--- src/rtl/sigma_mem_pkg.sv ---
// Shared constants, state encoding and helpers for the CPU/IOP memory port arbiter.
package sigma_mem_pkg;

  localparam int ADDR_W = 17;
  localparam int DATA_W = 32;
  localparam int WAIT_W = 4;

  localparam logic OWNER_CPU = 1'b0;
  localparam logic OWNER_IOP = 1'b1;

  typedef enum logic [1:0] {
    ST_IDLE   = 2'd0,
    ST_ACCESS = 2'd1,
    ST_RESP   = 2'd2
  } arb_state_t;

  function automatic logic [WAIT_W-1:0] wait_inc_sat(input logic [WAIT_W-1:0] cnt);
    return (cnt == '1) ? cnt : cnt + 1'b1;
  endfunction

endpackage

--- src/rtl/mem_arb_select.sv ---
// Combinational winner selection between CPU and IOP requests.
// A tie goes to the IOP when it is starved, otherwise to the pointer-favoured side.
module mem_arb_select
  import sigma_mem_pkg::*;
#(
  parameter int IOP_MAX_WAIT = 4
) (
  input  logic              i_cpu_req,
  input  logic              i_iop_req,
  input  logic              i_ptr,
  input  logic [WAIT_W-1:0] i_wait,
  output logic              o_winner
);

  logic w_starved;

  assign w_starved = (i_wait == WAIT_W'(IOP_MAX_WAIT));

  always_comb begin
    o_winner = OWNER_CPU;
    if (i_cpu_req && i_iop_req) begin
      o_winner = w_starved ? OWNER_IOP : i_ptr;
    end else if (i_iop_req) begin
      o_winner = OWNER_IOP;
    end
  end

endmodule

--- src/rtl/mem_port_arbiter.sv ---
// Two-requester (CPU/IOP) arbiter in front of a single-port memory, 3-cycle access.
// Define MEM_ARB_ROUND_ROBIN_EN for round-robin; default is CPU priority with IOP starvation guard.
//
// state     | meaning
// ----------+---------------------------------------------------------
// ST_IDLE   | no access in flight; sample requests and grant a winner
// ST_ACCESS | memory addressed by the winner; write strobe for writes
// ST_RESP   | ack pulse to the owner; requests ignored
module mem_port_arbiter
  import sigma_mem_pkg::*;
#(
  parameter int IOP_MAX_WAIT = 4
) (
  input  logic              clock,
  input  logic              reset_n,

  input  logic              cpu_req,
  input  logic              cpu_write,
  input  logic [15:31]      cpu_address,
  input  logic [0:31]       cpu_wdata,
  output logic              cpu_ack,
  output logic [0:31]       cpu_rdata,

  input  logic              iop_req,
  input  logic              iop_write,
  input  logic [15:31]      iop_address,
  input  logic [0:31]       iop_wdata,
  output logic              iop_ack,
  output logic [0:31]       iop_rdata,

  output logic [ADDR_W-1:0] mem_address,
  output logic              mem_write_en,
  output logic [DATA_W-1:0] mem_data_in,
  input  logic [DATA_W-1:0] mem_data_out,

  output logic              owner,
  output logic              busy
);

  arb_state_t        r_state;
  arb_state_t        w_state_nxt;

  logic              w_any_req;
  logic              w_grant;
  logic              w_winner;
  logic              w_ptr;
  logic [WAIT_W-1:0] w_wait;

  logic              w_busy;
  logic              w_cpu_ack;
  logic              w_iop_ack;

  logic              r_owner;
  logic              r_mem_write_en;
  logic [ADDR_W-1:0] r_mem_address;
  logic [DATA_W-1:0] r_mem_data_in;
  logic [DATA_W-1:0] r_cpu_rdata;
  logic [DATA_W-1:0] r_iop_rdata;

  assign w_any_req = cpu_req | iop_req;
  assign w_grant   = (r_state == ST_IDLE) && w_any_req;

`ifdef MEM_ARB_ROUND_ROBIN_EN
  logic r_ptr;

  assign w_ptr  = r_ptr;
  assign w_wait = '0;

  always_ff @(posedge clock or negedge reset_n) begin
    if (!reset_n) begin
      r_ptr <= OWNER_CPU;
    end else if (w_grant) begin
      r_ptr <= ~w_winner;
    end
  end
`else
  logic [WAIT_W-1:0] r_wait;

  assign w_ptr  = OWNER_CPU;
  assign w_wait = r_wait;

  // Counts CPU grants the IOP has lost while it was asking.
  always_ff @(posedge clock or negedge reset_n) begin
    if (!reset_n) begin
      r_wait <= '0;
    end else if (w_grant) begin
      if (w_winner == OWNER_IOP) begin
        r_wait <= '0;
      end else if (iop_req) begin
        r_wait <= wait_inc_sat(r_wait);
      end
    end
  end
`endif

  mem_arb_select #(
    .IOP_MAX_WAIT (IOP_MAX_WAIT)
  ) u_select (
    .i_cpu_req (cpu_req),
    .i_iop_req (iop_req),
    .i_ptr     (w_ptr),
    .i_wait    (w_wait),
    .o_winner  (w_winner)
  );

  always_ff @(posedge clock or negedge reset_n) begin
    if (!reset_n) begin
      r_state <= ST_IDLE;
    end else begin
      r_state <= w_state_nxt;
    end
  end

  always_comb begin
    w_state_nxt = r_state;
    w_busy      = 1'b0;
    w_cpu_ack   = 1'b0;
    w_iop_ack   = 1'b0;
    unique case (r_state)
      ST_IDLE: begin
        if (w_any_req) begin
          w_state_nxt = ST_ACCESS;
        end
      end
      ST_ACCESS: begin
        w_busy      = 1'b1;
        w_state_nxt = ST_RESP;
      end
      ST_RESP: begin
        w_busy      = 1'b1;
        w_cpu_ack   = (r_owner == OWNER_CPU);
        w_iop_ack   = (r_owner == OWNER_IOP);
        w_state_nxt = ST_IDLE;
      end
      default: begin
        w_state_nxt = ST_IDLE;
      end
    endcase
  end

  // The write strobe is a register so reset kills it without waiting for a clock edge.
  always_ff @(posedge clock or negedge reset_n) begin
    if (!reset_n) begin
      r_owner        <= OWNER_CPU;
      r_mem_write_en <= 1'b0;
      r_mem_address  <= '0;
      r_mem_data_in  <= '0;
    end else if (w_grant) begin
      r_owner <= w_winner;
      if (w_winner == OWNER_IOP) begin
        r_mem_write_en <= iop_write;
        r_mem_address  <= iop_address;
        r_mem_data_in  <= iop_wdata;
      end else begin
        r_mem_write_en <= cpu_write;
        r_mem_address  <= cpu_address;
        r_mem_data_in  <= cpu_wdata;
      end
    end else begin
      r_mem_write_en <= 1'b0;
    end
  end

  // In ACCESS the strobe register doubles as the read/write flag of the access.
  always_ff @(posedge clock or negedge reset_n) begin
    if (!reset_n) begin
      r_cpu_rdata <= '0;
      r_iop_rdata <= '0;
    end else if ((r_state == ST_ACCESS) && !r_mem_write_en) begin
      if (r_owner == OWNER_IOP) begin
        r_iop_rdata <= mem_data_out;
      end else begin
        r_cpu_rdata <= mem_data_out;
      end
    end
  end

  assign cpu_ack      = w_cpu_ack;
  assign iop_ack      = w_iop_ack;
  assign busy         = w_busy;
  assign owner        = r_owner;
  assign cpu_rdata    = r_cpu_rdata;
  assign iop_rdata    = r_iop_rdata;
  assign mem_address  = r_mem_address;
  assign mem_write_en = r_mem_write_en;
  assign mem_data_in  = r_mem_data_in;

endmodule

--- config.mk ---
export PLATFORM = ihp-sg13g2
export DESIGN_NAME = mem_port_arbiter
export DESIGN_NICKNAME = d
export VERILOG_FILES = /design/src/rtl/sigma_mem_pkg.sv /design/src/rtl/mem_arb_select.sv /design/src/rtl/mem_port_arbiter.sv
export SDC_FILE = /design/constraint.sdc
export NUM_CORES = 1
export LEC_CHECK = 0
export BUFFER_PORTS_ARGS = -buffer_cell sg13g2_buf_2
export CORE_ASPECT_RATIO = 1.25
export CORE_MARGIN = 20
export CORE_UTILIZATION = 45
export DETAILED_ROUTE_END_ITERATION = 8
export GPL_ROUTABILITY_DRIVEN = 0
export HOLD_SLACK_MARGIN = 0.05
export PLACE_DENSITY = 0.75
export RECOVER_POWER = 25
export REMOVE_ABC_BUFFERS = 1
export SYNTH_ARGS = -nofsm -noshare
export SYNTH_HDL_FRONTEND = slang
export SYNTH_SLANG_ARGS = --single-unit
--- constraint.sdc ---
create_clock -name clock -period 0.98 [get_ports clock]
set_input_delay 0.196 -clock clock [delete_from_list [all_inputs] [get_ports clock]]
set_output_delay 0.196 -clock clock [all_outputs]
set_load 0.05 [all_outputs]
### Word-level counts from Yosys, hierarchy flattened

Index checks and enable logic that the tools add are counted.

* bitwise operators: 2
* add/sub/neg operators: 1
* equal/unequal tests: 6
* multiplexer cells: 15
* reduce and logical (&&, ||, !) cells: 10

Operators with widths (number)
* $mux 32: 1
* $mux 17: 1
* $mux 4: 3
* $mux 1: 8
* $add 4x1->4 const B: 1
* $eq 4x3->1 const B: 1
* $eq 4x4->1 const B: 1
* $ne 2x2->1 const B: 2
* $pmux 2 s2: 1
* $reduce_and 2->1: 2
* $logic_and 1x1->1: 3
* $reduce_and 3->1: 1
* $eq 2x1->1 const B: 1
* $eq 2x2->1 const B: 1
* $logic_not 2->1: 1
* $mux 2: 1
* $reduce_bool 2->1: 1
* $reduce_or 2->1: 1
* $logic_not 1->1: 1
* $not 1->1: 1
* $or 1x1->1: 1

* bits of input ports: 136
* register bits: 121
* output and inout port bits: 118
* logic and storage cells: 42

### Logic depth before layout (Yosys ltp)

Gate-level depths: netlist of the first run.

* word-level depth: 5
* depth in mapped cells: 7
* depth with buffers taken out: 4

### By module

A second synthesis of the first run with hierarchy kept.

* cells, all modules: 456
* area total of the unflattened synthesis: 9531.0 sq um

Modules (own cells, without submodules)
* mem_port_arbiter: instances 1, seq. area each 5927.6 sq um, cells an instance 451, area each 9483.9 sq um
* mem_arb_select: instances 1, seq. area each 0.0 sq um, cells an instance 5, area each 47.2 sq um

### Least setup slack after synthesis of the first run

Ideal clock, no wire load.

* path type: register -> register
* from: register r_owner, in the netlist owner
* to: register r_cpu_rdata[21], in the netlist cpu_rdata[10]
* required time: 0.857 ns
* clock period less this slack: 1.092 ns
* setup time: 0.123 ns
* setup slack: -0.112 ns
* arrival time: 0.969 ns
* cell stages (with the launch flop): 4
* buffers on the path: 1
* path through: dfrbpq_1 nor4_2 buf_8 mux2_1

* longest elaborated chain between the ends: 2

Ends and longest elaborated chain
* from (decl): line mem_port_arbiter.sv:53 `logic r_owner;`
* from (signal assigned): line mem_port_arbiter.sv:149 `r_owner <= w_winner;`
* $not 1->1 (no source line)
* $reduce_and 2->1 (no source line)
* to (signal assigned): line mem_port_arbiter.sv:173 `r_cpu_rdata <= mem_data_out;`
* to (decl): line mem_port_arbiter.sv:57 `logic [DATA_W-1:0] r_cpu_rdata;`

Every way passes these cells.
A chain may end at the register's enable or synchronous reset.

### Worst setup path after layout of the first run

* from: register r_state[1]
* to: register r_cpu_rdata[24], in the netlist cpu_rdata[7]

* longest elaborated chain between the ends: 3

Ends and longest elaborated chain
* from (decl): line mem_port_arbiter.sv:40 `arb_state_t r_state;`
* from (signal assigned): line mem_port_arbiter.sv:110 `r_state <= w_state_nxt;`
* $eq 2x1->1: line mem_port_arbiter.sv:169 `end else if ((r_state == ST_ACCESS) && !r_mem_write_en) begin`
* $logic_and 1x1->1: line mem_port_arbiter.sv:169
* $reduce_and 2->1 (no source line)

Every way passes these cells.

==> results of run 1 <==
[cell families after synthesis]
group / after synthesis
compound gates: 160
simple gates: 72
flops: 121
buf+inv: 54
mux: 66
[cell usage after synthesis, types with 2 or more instances]
| master | number | area, um2 |
|---|---|---|
| o21ai_1 | 102 | 925 |
| mux2_2 | 2 | 39.9 |
| nor2b_1 | 3 | 27.2 |
| buf_2 | 7 | 63.5 |
| buf_4 | 15 | 218 |
| dfrbpq_1 | 121 | 5930 |
| a22oi_1 | 49 | 532 |
| inv_1 | 4 | 21.8 |
| and2_1 | 4 | 36.3 |
| a21o_1 | 2 | 25.4 |
| mux2_1 | 64 | 1160 |
| nand2_1 | 3 | 21.8 |
| and3_1 | 49 | 622 |
| buf_1 | 22 | 160 |
| nor2_1 | 6 | 43.5 |
| a21oi_1 | 7 | 63.5 |
| buf_8 | 5 | 118 |
[timing repair]
| action | 4_1_cts | 5_1_grt |
|---|---|---|
| setup endpoints to repair | 58 | 125 |
| resized for setup | 35 | 72 |
| hold endpoints to repair | 109 | 2 |
| pin swaps | 3 | 50 |
| setup buffers | 15 | 11 |
| hold buffers | 80 | 3 |
[power breakdown]
group,switching [mW],internal [mW]
sequential,1.08,10.1
combinational,7.51,5.53
clock,1.97,4.85
total,10.6,20.5
[worst max-delay path: stages (launching register included)]
cell and delay (ps):
dfrbpq_2 190, buf_8 80, buf_1 70, buf_8 80, nor4_2 180, buf_8 160
buf_16 90, buf_16 70, mux2_1 160
[worst max path at each step]
stage	start	endpoint	slack (ps)	depth (start not counted)
detailed placement	r_state[0]	mem_data_in[17]	-110	7
global route	r_state[1]	cpu_rdata[18]	-260	8
finish	r_state[1]	cpu_rdata[7]	-220	8
CTS	r_state[1]	busy	-150	5
global placement	r_state[0]	mem_address[6]	-60	7
floorplan	r_state[0]	mem_address[0]	-1770	4
[layout make-up]
| type | count | share of cell area [%] |
|---|---|---|
| Clock buffer | 49 | 8.81 |
| Sequential cell | 121 | 34.8 |
| Multi-Input combinational cell | 298 | 21.3 |
| Timing Repair Buffer | 481 | 34.7 |
| Clock inverter | 7 | 0.223 |
| Inverter | 5 | 0.191 |
[stage by stage]
step	setup TNS [ps]	area [um2]
after detailed placement	-3190	13300
after global routing	-17560	17100
final	-11480	17100
after floorplan	-151900	9550
after global placement	-1690	13300
after CTS	-4550	16400
[per-layer routing]
metal / GRT usage (%) / part of all wire (%) / vias up / routed length [um]
Metal1: - / - / 2828 / -
Metal2: 29.4 / 49 / 2931 / 16700
Metal3: 19.8 / 46 / 299 / 15800
Metal4: 0.538 / 5.1 / 4 / 1750
Metal5: 0 / 0.035 / - / 12
[registers in the layout (all words and copies together), names as in the netlist]
signal        count
cpu_rdata        32
iop_rdata        32
mem_data_in      32
mem_address      17
r_wait            4
r_state           2
mem_write_en      1
owner             1
==> impl_metrics.csv, run 1 <==
group,metric,value,unit
finish,final_nets,1092,
synthesis,synth_area,0.0101,mm2
worst_setup_path,r2r_setup_slack,-220,ps
sta,fin_ws,-217,ps
cts,cts.sinks,121,
worst_setup_path,critPathCaptureType,"flop",
die,coreArea,0.0217,mm2
finish,final_common_cell,"buf_2",
global_routing,grt_use_total,12.1,%
route,drt_wl_total,34.3,mm
finish,num_antenna_cells,0,
sta,worst_slew_pin_slew,253,ps
route,viasPerCell,6.31,
finish,area_growth_syn_to_layout,68.9,%
finish,final_cells,961,
route,wl_per_cell,35.7,um
sta,fmax,836,MHz
worst_setup_path,crit_path_start_kind,"flop",
worst_setup_path,cp.arrival,1440,ps
die,die-area,0.0361,mm2
route,vias,6062,
finish,final_cell_mix,"275 x buf_2, 117 x dfrbpq_1, 102 x o21ai_1",
worst_setup_path,reg2reg_from,"r_state[1]",
cts,numCtsBuffers,49,
worst_setup_path,crit_type,"flop to flop",
pwr,power,31.1,mW
synthesis,synth_comb_area_leader,"compound AO/OA/AOI/OAI gates",
finish,layout-drive-gt1-share,42.7,%
pwr,peakVddDrop,20700,uV
synthesis,synth_compound_area_share,15.3,%
worst_hold_path,whs_endpoint,"mem_data_in[20]",
sta,hold_ws,110,ps
placed_design,post-place-cells,798,
status,status,"finished with violations",
placed_design,detailed_place_hpwl,22.6,mm
worst_setup_path,timing.rr.end,"cpu_rdata[7]",
cts,path_clk_slew,30,ps
synthesis,syn-instance-count,473,
sta,post-route-min-period,1200,ps
die,tapCellCount,0,
global_routing,antenna_found_initial,0,
sta,drv_slew,0,
worst_setup_path,reg2reg_depth,8,
global_routing,grt_overflow,0,
synthesis,synth.avg_cell_area,21.4,um2
synthesis,synth-xor-area-share,0,%
die,fp.dieW,174,um
finish,multi_input_area,0.00363,mm2
status,violations,"max-fanout violations, negative setup slack",
job,maxCapViolations,0,
die,die_h,208,um
synthesis,ys_ff_latch,121,
route,dr.pass1.iters,4,
worst_setup_path,path_max_fanout,7,
finish,fin_util,78.7,%
route,ant_nets,0,
global_routing,grt_first_pass_wirelength,48.4,mm
die,rows,43,
sta,slew_headroom,89.9,%
cts,cts_root_buf,"buf_8",
route,drtIter0Drc,458,
sta,rsz0062_at_grt,"yes",
sta,drv_fanout,1,
worst_hold_path,holdPathStages,4,
cts,insertion_delay,360,ps
die,io_pins,254,
synthesis,seq_area_frac_synth,58.7,%
placed_design,port_buffers,253,
pwr,p_leak,525,nW
global_routing,grt_max_degree,17,
synthesis,yosys_warnings,1,
synthesis,yosys.area_share.simple,8.30,%
global_routing,first_global_vias,6216,
cts,clockBufferDepth,3,
worst_hold_path,hp-start,"iop_wdata[11]",
sta,finalSetupViolCount,113,
synthesis,synthMuxAreaShare,11.9,%
placed_design,dpl_worst_slack,-114,ps
cts,cts_tree,"done",
cts,h-tree-depth,5,
route,drc_errors,0,
synthesis,ys_types,25,
sta,fin_skew,8.78,ps
die,initial_core_util,46.6,%
worst_hold_path,hp-class,"input port to flop",
pwr,power_density,1820,mW/mm2
worst_setup_path,worst_ep_required_time,1220,ps
sta,min_period_over_period,122,%
synthesis,synth_top_flop_cell,"dfrbpq_1",
finish,fillers,652,
finish,seqCellArea,0.00593,mm2
sta,hold_viol_final,0,
No activity file was read; power rests on OpenSTA's default activity.
==> run 2, diff against run 1 <==
--- a/config.mk
+++ b/config.mk
@@ -15,6 +15,8 @@
 export PLACE_DENSITY = 0.75
 export RECOVER_POWER = 25
 export REMOVE_ABC_BUFFERS = 1
+export SKIP_LAST_GASP = 1
 export SYNTH_ARGS = -nofsm -noshare
 export SYNTH_HDL_FRONTEND = slang
 export SYNTH_SLANG_ARGS = --single-unit
+export TNS_END_PERCENT = 20
==> run 2 against run 1 <==
Net effect:
- the flow still finishes with violations (max-fanout violations, negative setup slack)
- non-clock buffer count fell by 8
- flip-flop and latch count did not move
- wire length fell by 3.0%
- highest routed layer unchanged
- largest cell class unchanged
- sequential power barely moved
==> impl_metrics.csv, run 2 (same netlist as run 1, synthesis figures left out) <==
group,metric,value,unit
status,status,"finished with violations",
status,violations,"max-fanout violations, negative setup slack",
route,drtIter0Drc,465,
worst_setup_path,crit_path_start_kind,"flop",
sta,slew_headroom,90.6,%
finish,fin_util,75.8,%
route,drc_errors,0,
worst_setup_path,critPathCaptureType,"output pin",
die,die_h,208,um
sta,worst_slew_pin_slew,235,ps
global_routing,antenna_found_initial,0,
cts,numCtsBuffers,49,
job,maxCapViolations,0,
sta,fin_skew,7.30,ps
die,coreArea,0.0217,mm2
global_routing,grt_overflow,0,
cts,clockBufferDepth,3,
finish,num_antenna_cells,0,
finish,area_growth_syn_to_layout,62.6,%
global_routing,grt_max_degree,17,
die,fp.dieW,174,um
pwr,power_density,1810,mW/mm2
finish,final_area,0.0164,mm2
global_routing,grt_first_pass_wirelength,48.3,mm
worst_setup_path,worst_ep_required_time,780,ps
finish,final_common_cell,"buf_2",
placed_design,detailed_place_hpwl,22.6,mm
worst_setup_path,reg2reg_from,"r_state[1]",
sta,fmax,833,MHz
global_routing,grt_use_total,12.1,%
cts,insertion_delay,360,ps
die,tapCellCount,0,
route,dr.pass1.iters,4,
worst_hold_path,hp-class,"input port to flop",
route,drt_wl_total,33.3,mm
sta,finalSetupViolCount,118,
placed_design,port_buffers,253,
die,rows,43,
route,vias,5908,
sta,min_period_over_period,122,%
worst_setup_path,cp.arrival,1000,ps
placed_design,placed_cell_area,0.0133,mm2
cts,cts.sinks,121,
global_routing,first_global_vias,6234,
sta,rsz0062_at_grt,"yes",
worst_hold_path,hp-start,"iop_wdata[0]",
pwr,peakVddDrop,14900,uV
cts,cts_root_buf,"buf_8",
die,initial_core_util,46.6,%
finish,final_nets,1084,
sta,post-route-min-period,1200,ps
worst_setup_path,path_max_fanout,3,
cts,cts_tree,"done",
route,wl_per_cell,34.9,um
finish,layout-drive-gt1-share,40.1,%
cts,path_clk_slew,20,ps
finish,final_cell_mix,"273 x buf_2, 119 x dfrbpq_1, 102 x o21ai_1",
route,ant_nets,0,
cts,h-tree-depth,5,
die,io_pins,254,
sta,fin_ws,-220,ps
die,die-area,0.0361,mm2
sta,hold_viol_final,0,
pwr,p_leak,538,nW
worst_setup_path,critPathLaunch,"r_state[1]",
route,viasPerCell,6.20,
sta,drv_slew,0,
sta,drv_fanout,1,
worst_setup_path,crit_type,"flop to output pin",
## run 2: cell count changes in the layout (fill, tap and decap cells not counted), sizes merged
cell / delta
buf: -8
## run 2: layout make-up
type / count / area [um2]
clock buffer: 49 / 1500
clock inverter: 7 / 38.1
fill: 734 / 5250
inverter: 5 / 32.7
multi-input combinational: 298 / 3620
sequential: 121 / 5930
timing repair buffer: 473 / 5310
## run 2: final timing paths
kind	to	cells after the start	slack, ps
max	busy	6	-220
min	mem_data_in[31]	4	110
max reg2reg	mem_address[4]	9	-170
min reg2reg	iop_rdata[27]	1	320
max in group asynchronous	mem_data_in[9]	4	240
min in group asynchronous	mem_address[8]	2	280
## run 2: worst max-delay path, stage by stage, from the launching register on
cell	delay [ps]
dfrbpq_2	190
buf_8	80
nor2_2	60
buf_2	80
buf_1	60
or2_1	80
buf_8	90
## run 2: repair_timing
item                                    4_1_cts  5_1_grt
resized for setup                            16       26
endpoints found under the hold margin       109        2
setup buffers                                12        6
hold buffers                                 80        3
cloned                                        0        0
endpoints found under the setup margin       58      123
pin swaps                                     2        3
## run 2: metal layers
metal	part of all wire [%]	wire [um]	vias to the layer above	GRT usage, %
Metal4	5.6	1870	2	1.08
Metal2	47	15800	2829	28.6
Metal3	47	15600	277	19.8
Metal5	0.066	22	-	0
Metal1	-	-	2800	-
## run 2: report_power, final
group,internal [mW],switching [mW]
registers,10.1,1.05
clock network,4.85,1.92
logic,4.58,7.27
total,19.5,10.2
## run 2: stage by stage
| step | hold WS [ps] | worst slack [ps] | power (mW) | instances | TNS, ps |
|---|---|---|---|---|---|
| after detailed placement | 305 | -114 | 21.9 | 798 | -3190 |
| after global routing | 106 | -281 | 30.8 | 953 | -15190 |
| after floorplan | 270 | -1770 | 17.6 | 424 | -151900 |
| after global placement | 290 | -63.9 | 21.6 | 798 | -1690 |
| after CTS | 51.0 | -157 | 29.2 | 946 | -3240 |
| final | 113 | -220 | 29.8 | 953 | -8110 |
